### config.mk
export PLATFORM = ihp-sg13g2
export DESIGN_NAME = io_timer
export DESIGN_NICKNAME = d
export VERILOG_FILES = /design/src/rtl/io_timer.sv
export SDC_FILE = /design/constraint.sdc
export NUM_CORES = 1
export LEC_CHECK = 0
export ABC_AREA = 1
export BUFFER_PORTS_ARGS = -buffer_cell sg13g2_buf_2
export CAP_MARGIN = 40
export CORE_MARGIN = 30
export CORE_UTILIZATION = 50
export CTS_CLUSTER_DIAMETER = 80
export DETAILED_ROUTE_END_ITERATION = 6
export PLACE_DENSITY = 0.78
export SYNTH_ARGS = -nofsm -noshare
export SYNTH_HDL_FRONTEND = slang
export SYNTH_SLANG_ARGS = --single-unit
### constraint.sdc
create_clock -name clk -period 1.7 [get_ports clk]
set_clock_uncertainty 0.15 [all_clocks]
set_input_delay 0.17 -clock clk [delete_from_list [all_inputs] [get_ports clk]]
set_output_delay 0.17 -clock clk [all_outputs]
set_load 0.005 [all_outputs]
### src/rtl/io_timer.sv
// io_timer: memory-mapped countdown timer raising irq on expiry, one-shot or auto-reload.
// Define TIMER_IRQ_STATUS_EN to expose pending on CTRL bit4 and clear it by writing bit4=1.
module io_timer #(
  parameter logic [31:0] BASE_ADDR = 32'h0000_7F00
) (
  input  logic        clk,
  input  logic        reset,
  input  logic [29:0] addr,
  input  logic        we,
  input  logic [31:0] wdata,
  output logic [31:0] rdata,
  output logic        irq
);
  typedef enum logic [1:0] {IDLE, LOAD, CNT, INT} state_t;
  state_t      r_state;
  logic [3:0]  r_ctrl;
  logic [31:0] r_preset;
  logic [31:0] r_count;
  logic        r_pending;
  logic        w_sel;
  logic        w_wr_ctrl;
  logic        w_wr_pre;
  logic        w_ctrl_upd;
  logic        w_stat;
  assign w_sel     = addr[29:2] == BASE_ADDR[31:4];
  assign w_wr_ctrl = we && w_sel && addr[1:0] == 2'd0;
  assign w_wr_pre  = we && w_sel && addr[1:0] == 2'd1;
`ifdef TIMER_IRQ_STATUS_EN
  assign w_ctrl_upd = w_wr_ctrl && !wdata[4];
  assign w_stat     = r_pending;
`else
  assign w_ctrl_upd = w_wr_ctrl;
  assign w_stat     = 1'b0;
`endif
  assign irq = r_ctrl[3] & r_pending;
  always_comb
    rdata = !w_sel           ? 32'h0 :
            addr[1:0] == 2'd0 ? {27'h0, w_stat, r_ctrl} :
            addr[1:0] == 2'd1 ? r_preset :
            addr[1:0] == 2'd2 ? r_count : 32'h0;
  // bus writes are placed after the FSM so they win over same-edge FSM updates
  always_ff @(posedge clk) begin
    if (reset) begin
      r_state   <= IDLE;
      r_ctrl    <= 4'h0;
      r_preset  <= 32'h0;
      r_count   <= 32'h0;
      r_pending <= 1'b0;
    end else begin
      case (r_state)
        IDLE: if (r_ctrl[0]) r_state <= LOAD;
        LOAD: begin
          r_count <= r_preset;
          r_state <= CNT;
        end
        CNT: begin
          if (!r_ctrl[0]) r_state <= IDLE;
          else if (r_count > 32'd1) r_count <= r_count - 32'd1;
          else begin
            r_count   <= 32'h0;
            r_pending <= 1'b1;
            r_state   <= INT;
          end
        end
        INT: begin
          if (r_ctrl[2:1] == 2'd1) begin
            r_pending <= 1'b0;
            r_state   <= LOAD;
          end else begin
            r_ctrl[0] <= 1'b0;
            r_state   <= IDLE;
          end
        end
      endcase
      if (w_ctrl_upd) r_ctrl <= wdata[3:0];
      if (w_wr_pre) r_preset <= wdata;
      if (w_wr_ctrl || w_wr_pre) r_pending <= 1'b0;
    end
  end
endmodule
### ihp-sg13g2_excerpts/config.mk
# From ihp-sg13g2/config.mk (excerpt)
# A value set with ?= is a default, which the design's own settings replace.
export DONT_USE_CELLS += \
sg13g2_lgcp_1 \
sg13g2_sighold \
sg13g2_slgcp_1 \
sg13g2_dfrbp_2
export IO_PLACER_V ?= Metal2
export IO_PLACER_H ?= Metal3
export CORE_MARGIN ?= 17.5
export PLACE_DENSITY ?= 0.65
export MIN_ROUTING_LAYER    ?= Metal2
export MAX_ROUTING_LAYER    ?= Metal5
### ihp-sg13g2_excerpts/tech.lef
# From ihp-sg13g2/lef/sg13g2_tech.lef (excerpt)
LAYER Metal2
  TYPE ROUTING ;
  DIRECTION VERTICAL ;
  PITCH 0.48 ;
  WIDTH 0.20 ;
END Metal2
LAYER Metal3
  TYPE ROUTING ;
  DIRECTION HORIZONTAL ;
  PITCH 0.42 ;
  WIDTH 0.20 ;
END Metal3
LAYER Metal4
  TYPE ROUTING ;
  DIRECTION VERTICAL ;
  PITCH 0.48 ;
  WIDTH 0.20 ;
END Metal4
LAYER Metal5
  TYPE ROUTING ;
  DIRECTION HORIZONTAL ;
  PITCH 0.42 ;
  WIDTH 0.20 ;
END Metal5
# From ihp-sg13g2/lef/sg13g2_stdcell.lef (excerpt)
SITE CoreSite
  CLASS CORE ;
  SIZE 0.48 BY 3.78 ;
END CoreSite
### ihp-sg13g2_excerpts/setRC.tcl
# From ihp-sg13g2/setRC.tcl (excerpt)
# kohm/um and pF/um, for estimates until the routed wires are extracted.
set_layer_rc -layer Metal2 -resistance 2.53519E-03 -capacitance 1.69121E-04
set_layer_rc -layer Metal3 -resistance 1.54329E-03 -capacitance 1.82832E-04
set_layer_rc -layer Metal4 -resistance 6.31424E-04 -capacitance 1.66454E-04
set_layer_rc -layer Metal5 -resistance 6.84051E-04 -capacitance 8.57431E-05
set_wire_rc -signal -resistance 2.07259E-03 -capacitance 1.73072E-04
set_wire_rc -clock -resistance 2.48603E-03 -capacitance 1.44812E-04
### ihp-sg13g2_excerpts/cells.lib
/* Excerpt of the cell library that the flow read, with its values unchanged. It holds, for a
   selection of cell families, the type with the most instances after synthesis (run 1). It also
   covers part of the worst setup path after layout (run 1). Some of that path's arcs have their
   delay table, with only the index points near the path's slews and loads. Where several tables fit
   an arc's edges, the slowest sets its delay; tables that set no delay on this path are left out.
   The other tables are samples, cut to their first index points. Everything else is left out. */
/* ihp-sg13g2/lib/sg13g2_stdcell_typ_1p20V_25C.lib */
library (sg13g2_stdcell_typ_1p20V_25C) {
  delay_model : table_lookup;
  capacitive_load_unit (1,pf);
  leakage_power_unit : "1pW";
  time_unit : "1ns";
  voltage_unit : "1V";
  nom_temperature : 25;
  nom_voltage : 1.2;
  operating_conditions (sg13g2_stdcell_typ_1p20V_25C) {
    process : 1;
    temperature : 25;
    voltage : 1.2;
  }
  lu_table_template (TIMING_DELAY_7x7ds1) {
    variable_1 : input_net_transition;
    variable_2 : total_output_net_capacitance;
  }
  power_lut_template (passive_POWER_7x1ds1) {
    variable_1 : input_transition_time;
  }
  cell (sg13g2_a21oi_1) {
    area : 9.072;
    cell_leakage_power : 114.477;
    pin (Y) {
      direction : "output";
      function : "!((A1*A2)+B1)";
    }
    pin (A1) {
      direction : "input";
      capacitance : 0.00301392;
    }
    pin (A2) {
      direction : "input";
      capacitance : 0.00304949;
    }
    pin (B1) {
      direction : "input";
      capacitance : 0.00287829;
    }
  }
  cell (sg13g2_a22oi_1) {
    area : 10.8486;
    pin (Y) {
      direction : "output";
      function : "!((A1*A2)+(B1*B2))";
      timing () {
        related_pin : "B2";
        timing_sense : negative_unate;
        timing_type : combinational;
        when : "(A1 * !A2)";
        cell_rise (TIMING_DELAY_7x7ds1) {
          index_1 ("0.0966, 0.174");
          index_2 ("0.001, 0.0234, 0.039");
          values ( \
            "0.0767183, 0.216653, 0.307048", \
            "0.0944001, 0.250369, 0.341671" \
          );
        }
      }
    }
    pin (A1) {
      direction : "input";
      capacitance : 0.00310361;
    }
    pin (A2) {
      direction : "input";
      capacitance : 0.00309569;
    }
    pin (B1) {
      direction : "input";
      capacitance : 0.00303787;
    }
    pin (B2) {
      direction : "input";
      capacitance : 0.00301539;
    }
  }
  cell (sg13g2_buf_1) {
    area : 7.2576;
    pin (X) {
      direction : "output";
      function : "A";
      timing () {
        related_pin : "A";
        timing_sense : positive_unate;
        timing_type : combinational;
        cell_fall (TIMING_DELAY_7x7ds1) {
          index_1 ("0.0186, 0.0966");
          index_2 ("0.001, 0.0234, 0.039, 0.0648");
          values ( \
            "0.0526983, 0.107891, 0.142774, 0.200168", \
            "0.0854813, 0.142136, 0.177085, 0.234525" \
          );
        }
      }
    }
    pin (A) {
      direction : "input";
      capacitance : 0.00226339;
    }
  }
  cell (sg13g2_dfrbpq_1) {
    area : 48.9888;
    cell_leakage_power : 510.516;
    pin (Q) {
      direction : "output";
      function : "IQ";
    }
    pin (CLK) {
      direction : "input";
      capacitance : 0.00276968;
      internal_power () {
        rise_power (passive_POWER_7x1ds1) {
          index_1 ("0.0186, 0.0966, 0.174");
          values ( \
            "0.0110468, 0.0106605, 0.0106869" \
          );
        }
      }
    }
    pin (D) {
      direction : "input";
      capacitance : 0.00141962;
    }
    pin (RESET_B) {
      direction : "input";
      capacitance : 0.00508666;
    }
    ff (IQ,IQN) {
      clear : "RESET_B'";
      clocked_on : "CLK";
      next_state : "D";
    }
  }
  cell (sg13g2_inv_1) {
    area : 5.4432;
    cell_leakage_power : 63.0032;
    pin (Y) {
      direction : "output";
      function : "!(A)";
    }
    pin (A) {
      direction : "input";
      capacitance : 0.00286745;
    }
  }
  cell (sg13g2_inv_2) {
    area : 7.2576;
    pin (Y) {
      direction : "output";
      function : "!(A)";
      timing () {
        related_pin : "A";
        timing_sense : negative_unate;
        timing_type : combinational;
        cell_fall (TIMING_DELAY_7x7ds1) {
          index_1 ("0.0186, 0.0966, 0.174");
          index_2 ("0.001, 0.0468, 0.078");
          values ( \
            "0.0173028, 0.0716669, 0.106156", \
            "0.0342181, 0.117249, 0.15504", \
            "0.0429622, 0.15119, 0.195612" \
          );
        }
      }
    }
    pin (A) {
      direction : "input";
      capacitance : 0.00567488;
    }
  }
  cell (sg13g2_nand2_1) {
    area : 7.2576;
    pin (Y) {
      direction : "output";
      function : "!(A*B)";
      timing () {
        related_pin : "A";
        timing_sense : negative_unate;
        timing_type : combinational;
        cell_rise (TIMING_DELAY_7x7ds1) {
          index_1 ("0.0186, 0.0966, 0.174, 0.3294");
          index_2 ("0.001, 0.0234");
          values ( \
            "0.022718, 0.0868603", \
            "0.0437056, 0.129513", \
            "0.0541793, 0.163308", \
            "0.0673349, 0.215685" \
          );
        }
      }
    }
    pin (A) {
      direction : "input";
      capacitance : 0.00288593;
    }
    pin (B) {
      direction : "input";
      capacitance : 0.00297812;
    }
  }
  cell (sg13g2_o21ai_1) {
    area : 9.072;
    cell_leakage_power : 126.64;
    pin (Y) {
      direction : "output";
      function : "!((A1+A2)*B1)";
    }
    pin (A1) {
      direction : "input";
      capacitance : 0.00337155;
    }
    pin (A2) {
      direction : "input";
      capacitance : 0.0033406;
    }
    pin (B1) {
      direction : "input";
      capacitance : 0.00320963;
    }
  }
}
# After elaboration in Yosys (flattened, before gate mapping)
# Index checks and enable logic that the tools add are counted.
dict set report word_totals {
  reg_bits 71
  inputBits 65
  output_inout_bits 33
  word_cells 55
}
dict set report classes {
  n_addsub 1
  magnitude_cmp 1
  eq_ne 13
  n_mux 19
  bitwise 1
  n_reduce_logical 14
}
# operator count
set ops {}
lappend ops {{$mux 32} 6}
lappend ops {{$pmux 32 s2} 1}
lappend ops {{$gt 32x1->1 const B} 1}
lappend ops {{$sub 32x1->32 const B} 1}
lappend ops {{$eq 28x11->1 const B} 1}
lappend ops {{$ne 2x2->1 const B} 5}
lappend ops {{$pmux 2 s4} 1}
lappend ops {{$mux 1} 7}
lappend ops {{$eq 2x1->1 const B} 3}
lappend ops {{$eq 2x2->1 const B} 3}
lappend ops {{$mux 2} 3}
lappend ops {{$reduce_and 2->1} 3}
lappend ops {{$reduce_bool 2->1} 3}
lappend ops {{$logic_not 2->1} 2}
lappend ops {{$reduce_and 4->1} 1}
lappend ops {{$logic_and 1x1->1} 3}
lappend ops {{$ne 3x3->1 const B} 1}
lappend ops {{$pmux 1 s2} 1}
lappend ops {{$reduce_or 2->1} 1}
lappend ops {{$and 1x1->1} 1}
lappend ops {{$logic_or 1x1->1} 1}

# Depth between registers and ports, before layout
# Gate-level depths: netlist (run 1).
dict set report depth {
  depth_word 5
  ltp_mapped 11
}

# Least setup slack after synthesis (run 1)
# No wires, ideal clock.
dict set report synth_path {
  path_kind {register to register}
  startpoint {register r_count[0]}
  endpoint {register r_count[30]}
  arrival_ps 1106
  required_time_ps 1427
  slack_ps 320
  path_stages_with_launch 9
  n_path_buf 1
  path_cell_list {dfrbpq_1 nor3_2 nand4_1 buf_4 nor3_2 nand3_1 xnor2_1 nand2_1 a21oi_1}
}
dict set report synth_between {
  elab_chain_cells 4
  word_cells_on_any_way 5
  classes_between {1 x add/sub; 1 x order compare; 3 x mux}
}
# element line
set synth_lines {}
lappend synth_lines {{from (decl)} 18} ;# logic [31:0] r_count;
lappend synth_lines {{from (signal assigned)} 53} ;# r_count <= r_preset;
lappend synth_lines {{from (signal assigned)} 58} ;# else if (r_count > 32'd1) r_count <= r_count - 32'd1;
lappend synth_lines {{$sub 32x1->32 / $gt 32x1->1 (equally long branches)} 58}
lappend synth_lines {{$mux 32 (*)} 58}
lappend synth_lines {{$mux 32 (*)} 57} ;# if (!r_ctrl[0]) r_state <= IDLE;
lappend synth_lines {{$pmux 32 s2 (*)} 50} ;# case (r_state)
# Every way passes the cells marked *; elsewhere a longest branch is shown, timed or not. The select of a mux whose other input is x is not followed.
# A chain may end at the register's enable or synchronous reset.

# Worst setup path in the final report (run 1)
dict set report layout_path {
  startpoint {register r_count[25]}
  endpoint {register r_count[9]}
}
dict set report layout_between {
  elab_chain_cells 4
}
# element line
set layout_lines {}
lappend layout_lines {{$gt 32x1->1} 58}
lappend layout_lines {{$mux 32} 58}
lappend layout_lines {{$mux 32} 57}
lappend layout_lines {{$pmux 32 s2} 50}
# Every way passes these cells. The select of a mux whose other input is x is not followed.

# The excerpt's cells in the synthesized netlist (run 1)
# cell_type count area_um2
set synth_cells_by_type {}
lappend synth_cells_by_type {o21ai_1 113 1025.1}
lappend synth_cells_by_type {dfrbpq_1 71 3478.2}
lappend synth_cells_by_type {inv_1 70 381.0}
lappend synth_cells_by_type {a21oi_1 69 626.0}
lappend synth_cells_by_type {nand2_1 41 297.6}
lappend synth_cells_by_type {a22oi_1 38 412.2}
lappend synth_cells_by_type {buf_1 25 181.4}
lappend synth_cells_by_type {{types not in the excerpt (22)} 146 1398.9}
lappend synth_cells_by_type {total 573 7800.5}

# Slew, load and delay along the final worst setup path (run 1)
# Loads are pin plus wire capacitance. Wire resistance can move a delay away from a plain table lookup.
dict set report layout_path_start {
  path_kind {register to register}
  launch_clk_at_ns 0.3328
}
# cell_type pins edge_in_out wire_delay_in_ns input_slew_ns load_pF cell_delay_ns out_arrival_ns
set layout_arcs {}
lappend layout_arcs {dfrbpq_1 {CLK -> Q} {rise -> fall} 0.0000 0.0344 0.0216 0.2122 0.5450}
lappend layout_arcs {nor2_1 {A -> Y} {fall -> rise} 0.0002 0.0739 0.0102 0.1146 0.6598}
lappend layout_arcs {nand3b_1 {B -> Y} {rise -> fall} 0.0001 0.1049 0.0097 0.1394 0.7994}
lappend layout_arcs {nor3_1 {A -> Y} {fall -> rise} 0.0001 0.1086 0.0053 0.1434 0.9428}
lappend layout_arcs {nand4_1 {C -> Y} {rise -> fall} 0.0001 0.1118 0.0068 0.1558 1.0987}
lappend layout_arcs {nand2_1 {A -> Y} {fall -> rise} 0.0001 0.1217 0.0226 0.1368 1.2356}
lappend layout_arcs {inv_2 {A -> Y} {rise -> fall} 0.0003 0.1177 0.0308 0.0946 1.3306}
lappend layout_arcs {buf_1 {A -> X} {fall -> fall} 0.0006 0.0744 0.0310 0.1489 1.4801}
lappend layout_arcs {a22oi_1 {B2 -> Y} {fall -> rise} 0.0009 0.1020 0.0048 0.1020 1.5829}
lappend layout_arcs {a21oi_1 {A1 -> Y} {rise -> fall} 0.0000 0.0825 0.0030 0.0728 1.6558}
dict set report layout_path_end {
  arrival_ns 1.6558
  required_time_ns 1.7616
  slack_ns 0.1058
}

==> flow_metrics.env, run 1 <==
export IMPL_ctsHtreeMaxLevel=4
export IMPL_die_y_um=185
export IMPL_layoutNonFillerInstCount=841
export IMPL_timing_reg2reg_worst_path_depth=9
export IMPL_design_core_area_sq_um=15000
export IMPL_dr_first_iter_drc_count=229
export IMPL_ios=98
export IMPL_cts_buffers=17
export IMPL_via_count_of_the_first_global_routing_pass=4738
export IMPL_worst_setup_hold_path_clk_slew_ns=0.03
export IMPL_timing_hold_worst_class="primary input to flop"
export IMPL_synth_lib_cells_used_distinct=29
export IMPL_ys_top_cells_by_area="sg13g2_dfrbpq_1 (45%), sg13g2_o21ai_1 (13%), sg13g2_a21oi_1 (8.0%), sg13g2_nor2_1 (5.3%), sg13g2_a22oi_1 (5.3%)"
export IMPL_leakagePower_uw=0.346
export IMPL_post_synth_top_area_fraction_pct=44.6
export IMPL_dpl_cell_count=775
export IMPL_worstReg2RegStart="r_count[25]"
export IMPL_maximum_capacitance_violations=0
export IMPL_port_buffer_count=97
export IMPL_hold_path_startpoint="addr[15]"
export IMPL_synth_largest_area_cell="sg13g2_dfrbpq_1"
export IMPL_top_usage_layer="Metal2"
export IMPL_floorplan_rows=32
export IMPL_routed_wire_per_std_cell_um=23.2
export IMPL_detailroute_via_count=4750
export IMPL_clock_tree_from_tritoncts="built"
export IMPL_power_share_sequential_pct=62.2
export IMPL_pwr_share_comb_pct=5.1
export IMPL_status="finished with violations"
export IMPL_timing_slew_headroom_pct=90.1
export IMPL_synthMostInstantiatedCell="sg13g2_o21ai_1"
export IMPL_irDropWorstVdd_mv=6.58
export IMPL_cp_cell_sequence="nor2_1, nand3b_1, nor3_1, nand4_1, nand2_1, inv_2, buf_1, a22oi_1, a21oi_1"
export IMPL_metal2_usage_pct=20.6
export IMPL_area_growth_pct=34.8
export IMPL_floorplan_die_width_um=185
export IMPL_synth_seq_cells=71
export IMPL_detailedRoute_firstPassIterationCount=4
export IMPL_vias_per_cell=5.65
export IMPL_worst_slew_pin_slew_ns=0.248
export IMPL_totalWireLength_mm=19.5
export IMPL_power_switching_uw=553
export IMPL_fill_cells=744
export IMPL_final_slew_viol_count=0
export IMPL_drv_fanout=1
export IMPL_number_of_antenna_violations_at_the_first_check_in_global_routing=0
export IMPL_criticalPathCategory="flop to flop"
export IMPL_grt_use_metal4_pct=0.143
export IMPL_hold_path_endpoint="r_pending"
export IMPL_final_period_utilization_pct=93.8
export IMPL_final_setup_tns_ns=0
export IMPL_groute_usage_overall_pct=7.76
export IMPL_antenna_left=0
export IMPL_synthCells=573
export IMPL_ys_flop_type="sg13g2_dfrbpq_1"
export IMPL_clock_latency_ns=0.33
export IMPL_slowest_stage="sg13g2_dfrbpq_1"
export IMPL_crit_path_max_incr_delay_ns=0.21
export IMPL_ctsRootBufferMaster="sg13g2_buf_4"
export IMPL_timing_final_setup_violations=0
export IMPL_syn_cell_area_sq_um=7800
export IMPL_ff2ff_setup_slack_ns=0.11
export IMPL_yosys_warnings=1
export IMPL_worst_endpoint_required_ns=1.76
export IMPL_syn_area_per_cell_sq_um=13.6
export IMPL_detailed_place_hpwl_mm=15.5
export IMPL_groute_layer_metal3_usage_pct=11.3
export IMPL_critical_path_arrival_ns=1.66
export IMPL_power_share_clock_pct=32.7
export IMPL_grt_first_pass_wirelength_mm=30.7
export IMPL_final_hold_violation_count=0
export IMPL_fp_dieArea_sq_um=34200
export IMPL_swShare_pct=15.2
export IMPL_crit_path_max_fanout=7
export IMPL_internal_power_uw=3080
export IMPL_power_density_nw_per_um2=345
export IMPL_timing_critical_path_to_type="flop"
export IMPL_min_path_cells=7
export IMPL_final_min_clock_period_ns=1.59
export IMPL_drcViolationCount=0
export IMPL_n_tap_cell=0
export IMPL_achievable_frequency_ghz=0.627
export IMPL_report_power_total_uw=3630
export IMPL_cts_buffer_depth=2
export IMPL_gpl_final_weighted_congestion=0.497
export IMPL_global_route_overflow_total=0
export IMPL_worst_setup_path_start_kind="flop"
export IMPL_pin_count_of_the_biggest_net_entering_global_routing=17
export IMPL_floorplan_initialDensity_pct=51.9
export IMPL_seq_area_frac_synth_pct=44.6
export IMPL_drive_gt1_share_pct=16.6
export IMPL_post_synth_most_frequent_cells="sg13g2_o21ai_1 (113), sg13g2_dfrbpq_1 (71), sg13g2_inv_1 (70)"
export IMPL_crit_reg2reg_capture="r_count[9]"
export IMPL_clock_sink_count=71
export IMPL_design_final_nets=899
export IMPL_failed_checks="max-fanout violations"
export IMPL_diodes=0
-- power by group through the flow --
stage / Sequential (uW) / Clock, uW / Combinational, uW
finish: 2260 / 1190 / 185
global route: 2260 / 1280 / 202
CTS: 2260 / 1210 / 179
detailed placement: 2280 / 0 / 129
global placement: 2280 / 0 / 125
floorplan: 2280 / 0 / 55.3
-- metal layers --
metal	vias up	wire, um
Metal4	2	932
Metal2	2107	10700
Metal5	-	18
Metal3	154	7830
Metal1	2487	-
-- how the worst max path moves through the flow --
| stage | startpoint | endpoint | slack (ns) | depth (start not counted) |
|---|---|---|---|---|
| 3_5_place_dp | addr[13] | rdata[23] | 0.08 | 9 |
| 3_3_place_gp | addr[18] | r_preset[14] | 0.15 | 11 |
| 4_1_cts | r_count[6] | r_count[30] | 0.06 | 8 |
| 5_1_grt | r_count[21] | r_count[9] | -0.02 | 9 |
| 6_report | r_count[25] | r_count[9] | 0.11 | 9 |
| 2_1_floorplan | r_count[0] | r_count[30] | 0.32 | 8 |
-- state kept, by name, indices dropped and copies added (netlist names) --
signal and count:
r_count 32, r_ctrl 4, r_pending 1, r_preset 32, r_state 2
-- repair_timing --
action / CTS / global route
setup buffers: 0 / 4
resized for setup: 0 / 6
endpoints found under the hold margin: 38 / 0
setup endpoints to repair: 0 / 45
hold buffers: 36 / 0
-- critical path, delay by kind of cell, from the launching register on --
kind                   cells  cell delay, ns
DFF                        1            0.21
buffers and inverters      2            0.24
AOI/OAI and AO/OA          2            0.17
and+or+nand+nor            5            0.69
-- cell families (layout without fill, tap and decap cells) --
| kind of cell | Yosys count | after routing | share of synthesized area, % |
|---|---|---|---|
| DFF | 71 | 71 | 44.6 |
| AOI/OAI and AO/OA | 225 | 225 | 27.3 |
| other | 1 | 71 | 0.0930 |
| and+or+nand+nor | 163 | 163 | 17.8 |
| buffers and inverters | 107 | 305 | 9.09 |
| xor gates and xnor gates | 6 | 6 | 1.12 |
-- layout by cell type (no fill, tap or decap), types with 12 or more instances in the layout --
cell type,netlist,final
sg13g2_dfrbpq_1,71,71
sg13g2_buf_8,2,17
sg13g2_buf_2,7,106
sg13g2_buf_1,25,63
sg13g2_o21ai_1,113,113
sg13g2_dlygate4sd3_1,0,36
sg13g2_nand4_1,12,12
sg13g2_tiehi,1,71
sg13g2_a21oi_1,69,69
sg13g2_a22oi_1,38,38
sg13g2_inv_1,70,78
sg13g2_nand2_1,41,40
sg13g2_nor2_1,57,56
-- final cells by class --
cell class	count	area, sq um	share of cell area [%]
Timing Repair Buffer	207	2040	19.4
Tie cell	71	515	4.90
Clock inverter	9	49.0	0.466
Inverter	72	405	3.85
Multi-Input combinational cell	394	3630	34.5
Clock buffer	17	392	3.73
Sequential cell	71	3480	33.1
-- stage by stage --
step | instance area (sq um) | hold slack [ns] | util, % | setup WS (ns)
floorplan | 8310 | 0.0759 | - | 0.320
global placement | 9410 | 0.137 | 62.6 | 0.150
detailed placement | 9410 | 0.141 | 62.6 | 0.0823
CTS | 10400 | 0.0722 | 69.4 | 0.0639
global route | 10500 | 0.0914 | 69.9 | -0.0233
finish | 10500 | 0.0966 | 69.9 | 0.106
Power figures use the tool's default switching activity.
==> run 2: changes to the inputs <==
- ABC_AREA: 1 -> unset
- PLACE_DENSITY: 0.78 -> 0.77
==> run 2 against run 1 <==
Against the previous run: the run still ends with max-fanout violations unresolved; count of clock-buffer cells in the layout stayed put; area after synthesis is 11% higher; global-route usage increased by 0.70 points; core utilization down 3.9 points; critical path depth down 1; hold slack better by 0.0039 ns; power grew 0.13%; fmax decreased by 0.62%; critical path type is now primary input to primary output; largest cell class unchanged; largest power group unchanged.
==> flow_metrics.env, run 2 <==
export IMPL_final_period_utilization_pct=94.4
export IMPL_gpl_final_weighted_congestion=0.567
export IMPL_mostFrequentLayoutCells="sg13g2_buf_2 (103), sg13g2_buf_1 (75), sg13g2_dfrbpq_1 (71), sg13g2_tiehi (71), sg13g2_a21oi_1 (58)"
export IMPL_syn_cell_area_sq_um=8650
export IMPL_ys_top_cells_by_area="sg13g2_dfrbpq_1 (40%), sg13g2_a21oi_1 (6.1%), sg13g2_o21ai_1 (5.1%), sg13g2_buf_1 (4.8%), sg13g2_nor2_1 (4.5%)"
export IMPL_clock_sink_count=71
export IMPL_dr_first_iter_drc_count=373
export IMPL_timing_critical_path_to_type="primary output"
export IMPL_n_tap_cell=0
export IMPL_achievable_frequency_ghz=0.623
export IMPL_yosys_warnings=1
export IMPL_routed_wire_per_std_cell_um=26.8
export IMPL_drv_fanout=1
export IMPL_detailedRoute_firstPassIterationCount=5
export IMPL_seq_area_frac_synth_pct=40.2
export IMPL_maximum_capacitance_violations=0
export IMPL_power_density_nw_per_um2=327
export IMPL_synthCells=613
export IMPL_final_core_util_pct=66.1
export IMPL_synthMostInstantiatedCell="sg13g2_dfrbpq_1"
export IMPL_fp_dieArea_sq_um=36700
export IMPL_ios=98
export IMPL_via_count_of_the_first_global_routing_pass=5274
export IMPL_synth_largest_area_cell="sg13g2_dfrbpq_1"
export IMPL_floorplan_initialDensity_pct=51.4
export IMPL_post_cts_setup_buffers=0
export IMPL_ff2ff_setup_slack_ns=0.1
export IMPL_clock_tree_from_tritoncts="built"
export IMPL_post_synth_most_frequent_cells="sg13g2_dfrbpq_1 (71), sg13g2_a21oi_1 (58), sg13g2_buf_1 (57)"
export IMPL_status="finished with violations"
export IMPL_worst_endpoint_required_ns=1.38
export IMPL_cts_buffers=17
export IMPL_criticalPathCategory="primary input to primary output"
export IMPL_min_path_cells=4
export IMPL_post_synth_top_area_fraction_pct=40.2
export IMPL_design_core_area_sq_um=16800
export IMPL_unrepaired_setup_endpoints_after_global_routing="false"
export IMPL_synth_seq_cells=71
export IMPL_hold_path_endpoint="r_ctrl[0]"
export IMPL_timing_final_setup_violations=0
export IMPL_crit_path_max_fanout=8
export IMPL_number_of_antenna_violations_at_the_first_check_in_global_routing=0
export IMPL_timing_slew_headroom_pct=88.1
export IMPL_vias_per_cell=6.21
export IMPL_worst_slew_pin_slew_ns=0.300
export IMPL_antenna_left=0
export IMPL_leakagePower_uw=0.425
export IMPL_worstReg2RegStart="r_count[6]"
export IMPL_layout_cells_most_common="sg13g2_buf_2"
export IMPL_area_growth_pct=28.6
export IMPL_timing_hold_worst_class="primary input to flop"
export IMPL_diodes=0
export IMPL_syn_area_per_cell_sq_um=14.1
export IMPL_ctsRootBufferMaster="sg13g2_buf_4"
export IMPL_timing_reg2reg_worst_path_depth=6
export IMPL_worst_setup_hold_path_clk_slew_ns=0.03
export IMPL_pin_count_of_the_biggest_net_entering_global_routing=17
export IMPL_design_final_nets=915
export IMPL_synth_lib_cells_used_distinct=34
export IMPL_cts_buffer_depth=2
export IMPL_hold_path_startpoint="addr[0]"
export IMPL_totalWireLength_mm=23.0
export IMPL_detailroute_via_count=5320
export IMPL_report_power_total_uw=3640
export IMPL_final_hold_violation_count=0
export IMPL_final_min_clock_period_ns=1.60
export IMPL_grt_first_pass_wirelength_mm=35.7
export IMPL_groute_usage_overall_pct=8.46
export IMPL_critical_path_arrival_ns=1.28
export IMPL_port_buffer_count=97
export IMPL_floorplan_rows=34
export IMPL_final_slew_viol_count=0
export IMPL_worst_setup_path_start_kind="primary input"
export IMPL_layout_top_registers="r_count: 32 flops, r_preset: 32 flops, r_ctrl: 4 flops"
export IMPL_global_route_overflow_total=0
export IMPL_ys_flop_type="sg13g2_dfrbpq_1"
export IMPL_die_y_um=192
export IMPL_drive_gt1_share_pct=15.1
export IMPL_failed_checks="max-fanout violations"
export IMPL_final_setup_tns_ns=0
export IMPL_drcViolationCount=0
export IMPL_detailed_place_hpwl_mm=18.1
export IMPL_clock_latency_ns=0.34
export IMPL_irDropWorstVdd_mv=5.78
export IMPL_crit_reg2reg_capture="r_count[23]"
export IMPL_ctsHtreeMaxLevel=4
export IMPL_floorplan_die_width_um=192
-- run 2: timing repair --
| action | in CTS | in global routing |
|---|---|---|
| endpoints found under the setup margin | 0 | 1 |
| hold buffers | 35 | 0 |
| resized for setup | 0 | 2 |
| hold endpoints to repair | 39 | 0 |
-- run 2: how the worst max path moves through the flow --
stage | cells after the start | endpoint | start
after global routing | 6 | r_count[23] | r_count[6]
final | 8 | rdata[9] | addr[10]
after CTS | 6 | r_count[23] | r_count[3]
after detailed placement | 6 | r_count[23] | r_count[3]
after global placement | 8 | rdata[31] | addr[10]
after floorplan | 9 | r_state[0] | r_count[6]
-- run 2: worst max-delay path, cell delays in order --
cell and delay [ns]:
sg13g2_buf_2 0.05, sg13g2_and4_1 0.15, sg13g2_nand4_1 0.15, sg13g2_or3_1 0.20, sg13g2_buf_2 0.16, sg13g2_buf_1 0.18, sg13g2_nor2_1 0.11, sg13g2_buf_2 0.10
-- run 2: per-stage QoR --
step                      instances  setup slack, ns  instance area [sq um]  hold slack [ns]
final                           857           0.0958                  11100            0.100
after global routing            857           0.0155                  11100            0.105
after detailed placement        796           0.0224                  10100            0.145
after CTS                       857           0.0181                  11100           0.0934
after floorplan                 683            0.147                   9160            0.113
after global placement          796            0.157                  10100            0.142
-- run 2: cells by family (layout without fill, tap and decap cells) --
family	Yosys count	after routing	synth area share (%)
multiplexers	13	13	2.73
AO/OA/AOI/OAI	169	169	19.9
XOR/XNOR	6	6	1.01
buffers and inverters	84	258	7.95
other	1	71	0.0839
flip-flops	71	71	40.2
AND/OR/NAND/NOR	269	269	28.1
-- run 2: report_power, final --
group	switching (uW)	internal (uW)
clock network	477	725
logic	81.4	95.5
registers	0.000000558	2260
-- run 2: cell type report --
cell class,count,area (sq um)
timing repair buffer,216,2100
clock inverter,9,49.0
multi-input combinational,457,4500
clock buffer,17,392
inverter,16,87.1
tie,71,515
fill,843,5720
sequential,71,3480
-- run 2: layer usage --
metal	track usage [%]	wire (um)	vias to the layer above
Metal5	0	13	-
Metal4	0.231	1160	5
Metal3	13.4	10100	228
Metal2	21.0	11700	2441
Metal1	-	-	2646
==> run 3: changes to the inputs <==
- PLACE_DENSITY: 0.77 -> 0.8
- clock period: 1.7 -> 1.44 ns (I/O delays scaled with it)
==> run 3 against run 2 <==
Against the previous run: the run ends with max-fanout violations, negative setup slack unresolved; core utilization increased by 5.1 points; routed wire length increased by 5.0%; non-clock buffer count increased by 61; largest cell class unchanged.
==> flow_metrics.env, run 3 (synthesized netlist as in run 2, its figures left out) <==
export IMPL_cts_buffer_depth=2
export IMPL_die_y_um=192
export IMPL_drive_gt1_share_pct=21.8
export IMPL_mostFrequentLayoutCells="sg13g2_buf_2 (123), sg13g2_buf_1 (102), sg13g2_tiehi (71)"
export IMPL_dpl_instance_area_sq_um=10500
export IMPL_detailroute_via_count=5671
export IMPL_worst_setup_hold_path_clk_slew_ns=0.03
export IMPL_dpl_cell_count=839
export IMPL_timing_final_setup_violations=2
export IMPL_clock_latency_ns=0.34
export IMPL_crit_path_end="r_count[27]"
export IMPL_area_growth_pct=38.5
export IMPL_design_core_area_sq_um=16800
export IMPL_criticalPathCategory="flop to flop"
export IMPL_timing_hold_worst_class="primary input to flop"
export IMPL_groute_usage_overall_pct=8.45
export IMPL_floorplan_initialDensity_pct=51.4
export IMPL_number_of_antenna_violations_at_the_first_check_in_global_routing=0
export IMPL_status="finished with violations"
export IMPL_leakagePower_uw=0.389
export IMPL_crit_start="r_count[4]"
export IMPL_drcViolationCount=0
export IMPL_antenna_left=0
export IMPL_vias_per_cell=6.18
export IMPL_ff2ff_setup_slack_ns=-0.02
export IMPL_unrepaired_setup_endpoints_after_global_routing="true"
export IMPL_timing_slew_headroom_pct=88.5
export IMPL_worst_endpoint_required_ns=1.48
export IMPL_critical_path_arrival_ns=1.50
export IMPL_global_route_overflow_total=0
export IMPL_multiInputGateArea_sq_um=4700
export IMPL_achievable_frequency_ghz=0.687
export IMPL_post_route_cell_area_sq_um=12000
export IMPL_drt_metal2_wl_mm=12.0
export IMPL_worst_setup_path_start_kind="flop"
export IMPL_irDropWorstVdd_mv=10.2
export IMPL_power_switching_uw=667
export IMPL_fill_cells=779
export IMPL_clock_sink_count=71
export IMPL_drv_fanout=1
export IMPL_cts_buffers=17
export IMPL_n_tap_cell=0
export IMPL_hold_worst_slack_ns=0.0271
export IMPL_design_final_nets=976
export IMPL_route_metal3_wl_mm=10.1
export IMPL_detailed_place_hpwl_mm=18.4
export IMPL_maximum_capacitance_violations=0
export IMPL_swShare_pct=15.5
export IMPL_ctsHtreeMaxLevel=4
export IMPL_ios=98
export IMPL_failed_checks="max-fanout violations, negative setup slack"
export IMPL_metal4_length_mm=1.96
export IMPL_pin_count_of_the_biggest_net_entering_global_routing=17
export IMPL_final_slew_viol_count=0
export IMPL_power_share_clock_pct=33.1
export IMPL_dr_first_iter_drc_count=445
export IMPL_routed_wire_per_std_cell_um=26.3
export IMPL_timing_reg2reg_worst_path_depth=7
export IMPL_layoutNonFillerInstCount=918
export IMPL_floorplan_rows=34
export IMPL_clock_tree_from_tritoncts="built"
export IMPL_fp_dieArea_sq_um=36700
export IMPL_power_density_nw_per_um2=359
export IMPL_final_hold_violation_count=0
export IMPL_detailedRoute_firstPassIterationCount=5
export IMPL_final_setup_worst_slack_ns=-0.0161
export IMPL_port_buffer_count=97
export IMPL_post_place_ws_ns=-0.0532
export IMPL_crit_path_max_fanout=4
export IMPL_sequential_cell_area_sq_um=3480
export IMPL_totalWireLength_mm=24.1
export IMPL_diodes=0
export IMPL_crit_reg2reg_capture="r_count[27]"
export IMPL_worst_slew_pin_slew_ns=0.289
export IMPL_internal_power_uw=3640
export IMPL_final_min_clock_period_ns=1.46
export IMPL_timing_critical_path_to_type="flop"
export IMPL_pwr_share_comb_pct=5.0
export IMPL_gpl_final_weighted_congestion=0.577
export IMPL_layout_top_registers="r_count: 32 flops, r_preset: 32 flops, r_ctrl: 4 flops"
export IMPL_ctsRootBufferMaster="sg13g2_buf_4"
export IMPL_final_period_utilization_pct=101
export IMPL_layout_cells_most_common="sg13g2_buf_2"
export IMPL_via_count_of_the_first_global_routing_pass=5284
export IMPL_power_share_sequential_pct=61.9
export IMPL_grt_first_pass_wirelength_mm=35.6
export IMPL_floorplan_die_width_um=192
export IMPL_worstReg2RegStart="r_count[4]"
[run 3: area by class of cell]
| class | count | share of cell area [%] |
|---|---|---|
| clock buffers | 17 | 3.27 |
| clock inverters | 9 | 0.409 |
| inverters | 16 | 0.727 |
| multi-input cells | 457 | 39.2 |
| flip-flops and latches | 71 | 29.1 |
| tie cells | 71 | 4.30 |
| repair buffers | 277 | 23.0 |
[run 3: power groups by stage]
| stage | Sequential, uW | Clock, uW | Combinational, uW |
|---|---|---|---|
| 2_1_floorplan | 2690 | 0 | 61.9 |
| 3_3_place_gp | 2690 | 0 | 142 |
| 4_1_cts | 2660 | 1440 | 203 |
| 3_5_place_dp | 2690 | 0 | 145 |
| 5_1_grt | 2660 | 1520 | 232 |
| 6_report | 2670 | 1420 | 216 |
[run 3: worst max-delay path: stages (launching register included)]
cell,delay (ns)
sg13g2_dfrbpq_1,0.21
sg13g2_nor4_2,0.14
sg13g2_buf_2,0.13
sg13g2_and4_2,0.24
sg13g2_buf_8,0.10
sg13g2_and2_1,0.10
sg13g2_o21ai_1,0.07
sg13g2_a221oi_1,0.17
[run 3: timing repair]
action | 4_1_cts | 5_1_grt
endpoints found under the hold margin | 37 | 0
pin swaps | 3 | 25
setup buffers | 1 | 17
endpoints found under the setup margin | 10 | 55
hold buffers | 35 | 0
resized for setup | 9 | 51
[run 3: worst min-delay path by stage]
stage | slack (ns) | to | cells after the start | from
2_1_floorplan | 0.1 | r_preset[0] | 2 | wdata[0]
3_3_place_gp | 0.14 | r_pending | 2 | r_pending
3_5_place_dp | 0.15 | r_pending | 2 | r_pending
4_1_cts | 0.01 | r_ctrl[1] | 4 | addr[0]
5_1_grt | 0.02 | r_ctrl[2] | 4 | addr[0]
6_report | 0.03 | r_ctrl[1] | 4 | addr[0]
[run 3: metrics by stage]
step	TNS [ns]	utilization (%)	total power, uW
final	-0.0165	71.2	4310
after floorplan	-0.161	-	2760
after global routing	-0.817	71.2	4410
after CTS	-0.00233	68.9	4310
after global placement	0	62.5	2840
after detailed placement	-0.348	62.5	2840
[run 3: layer usage]
layer	part of all wire (%)	vias up	GRT usage, %
Metal5	0.012	-	0
Metal4	8.1	2	0.643
Metal3	42	364	13.0
Metal2	50	2544	21.1
Metal1	-	2761	-
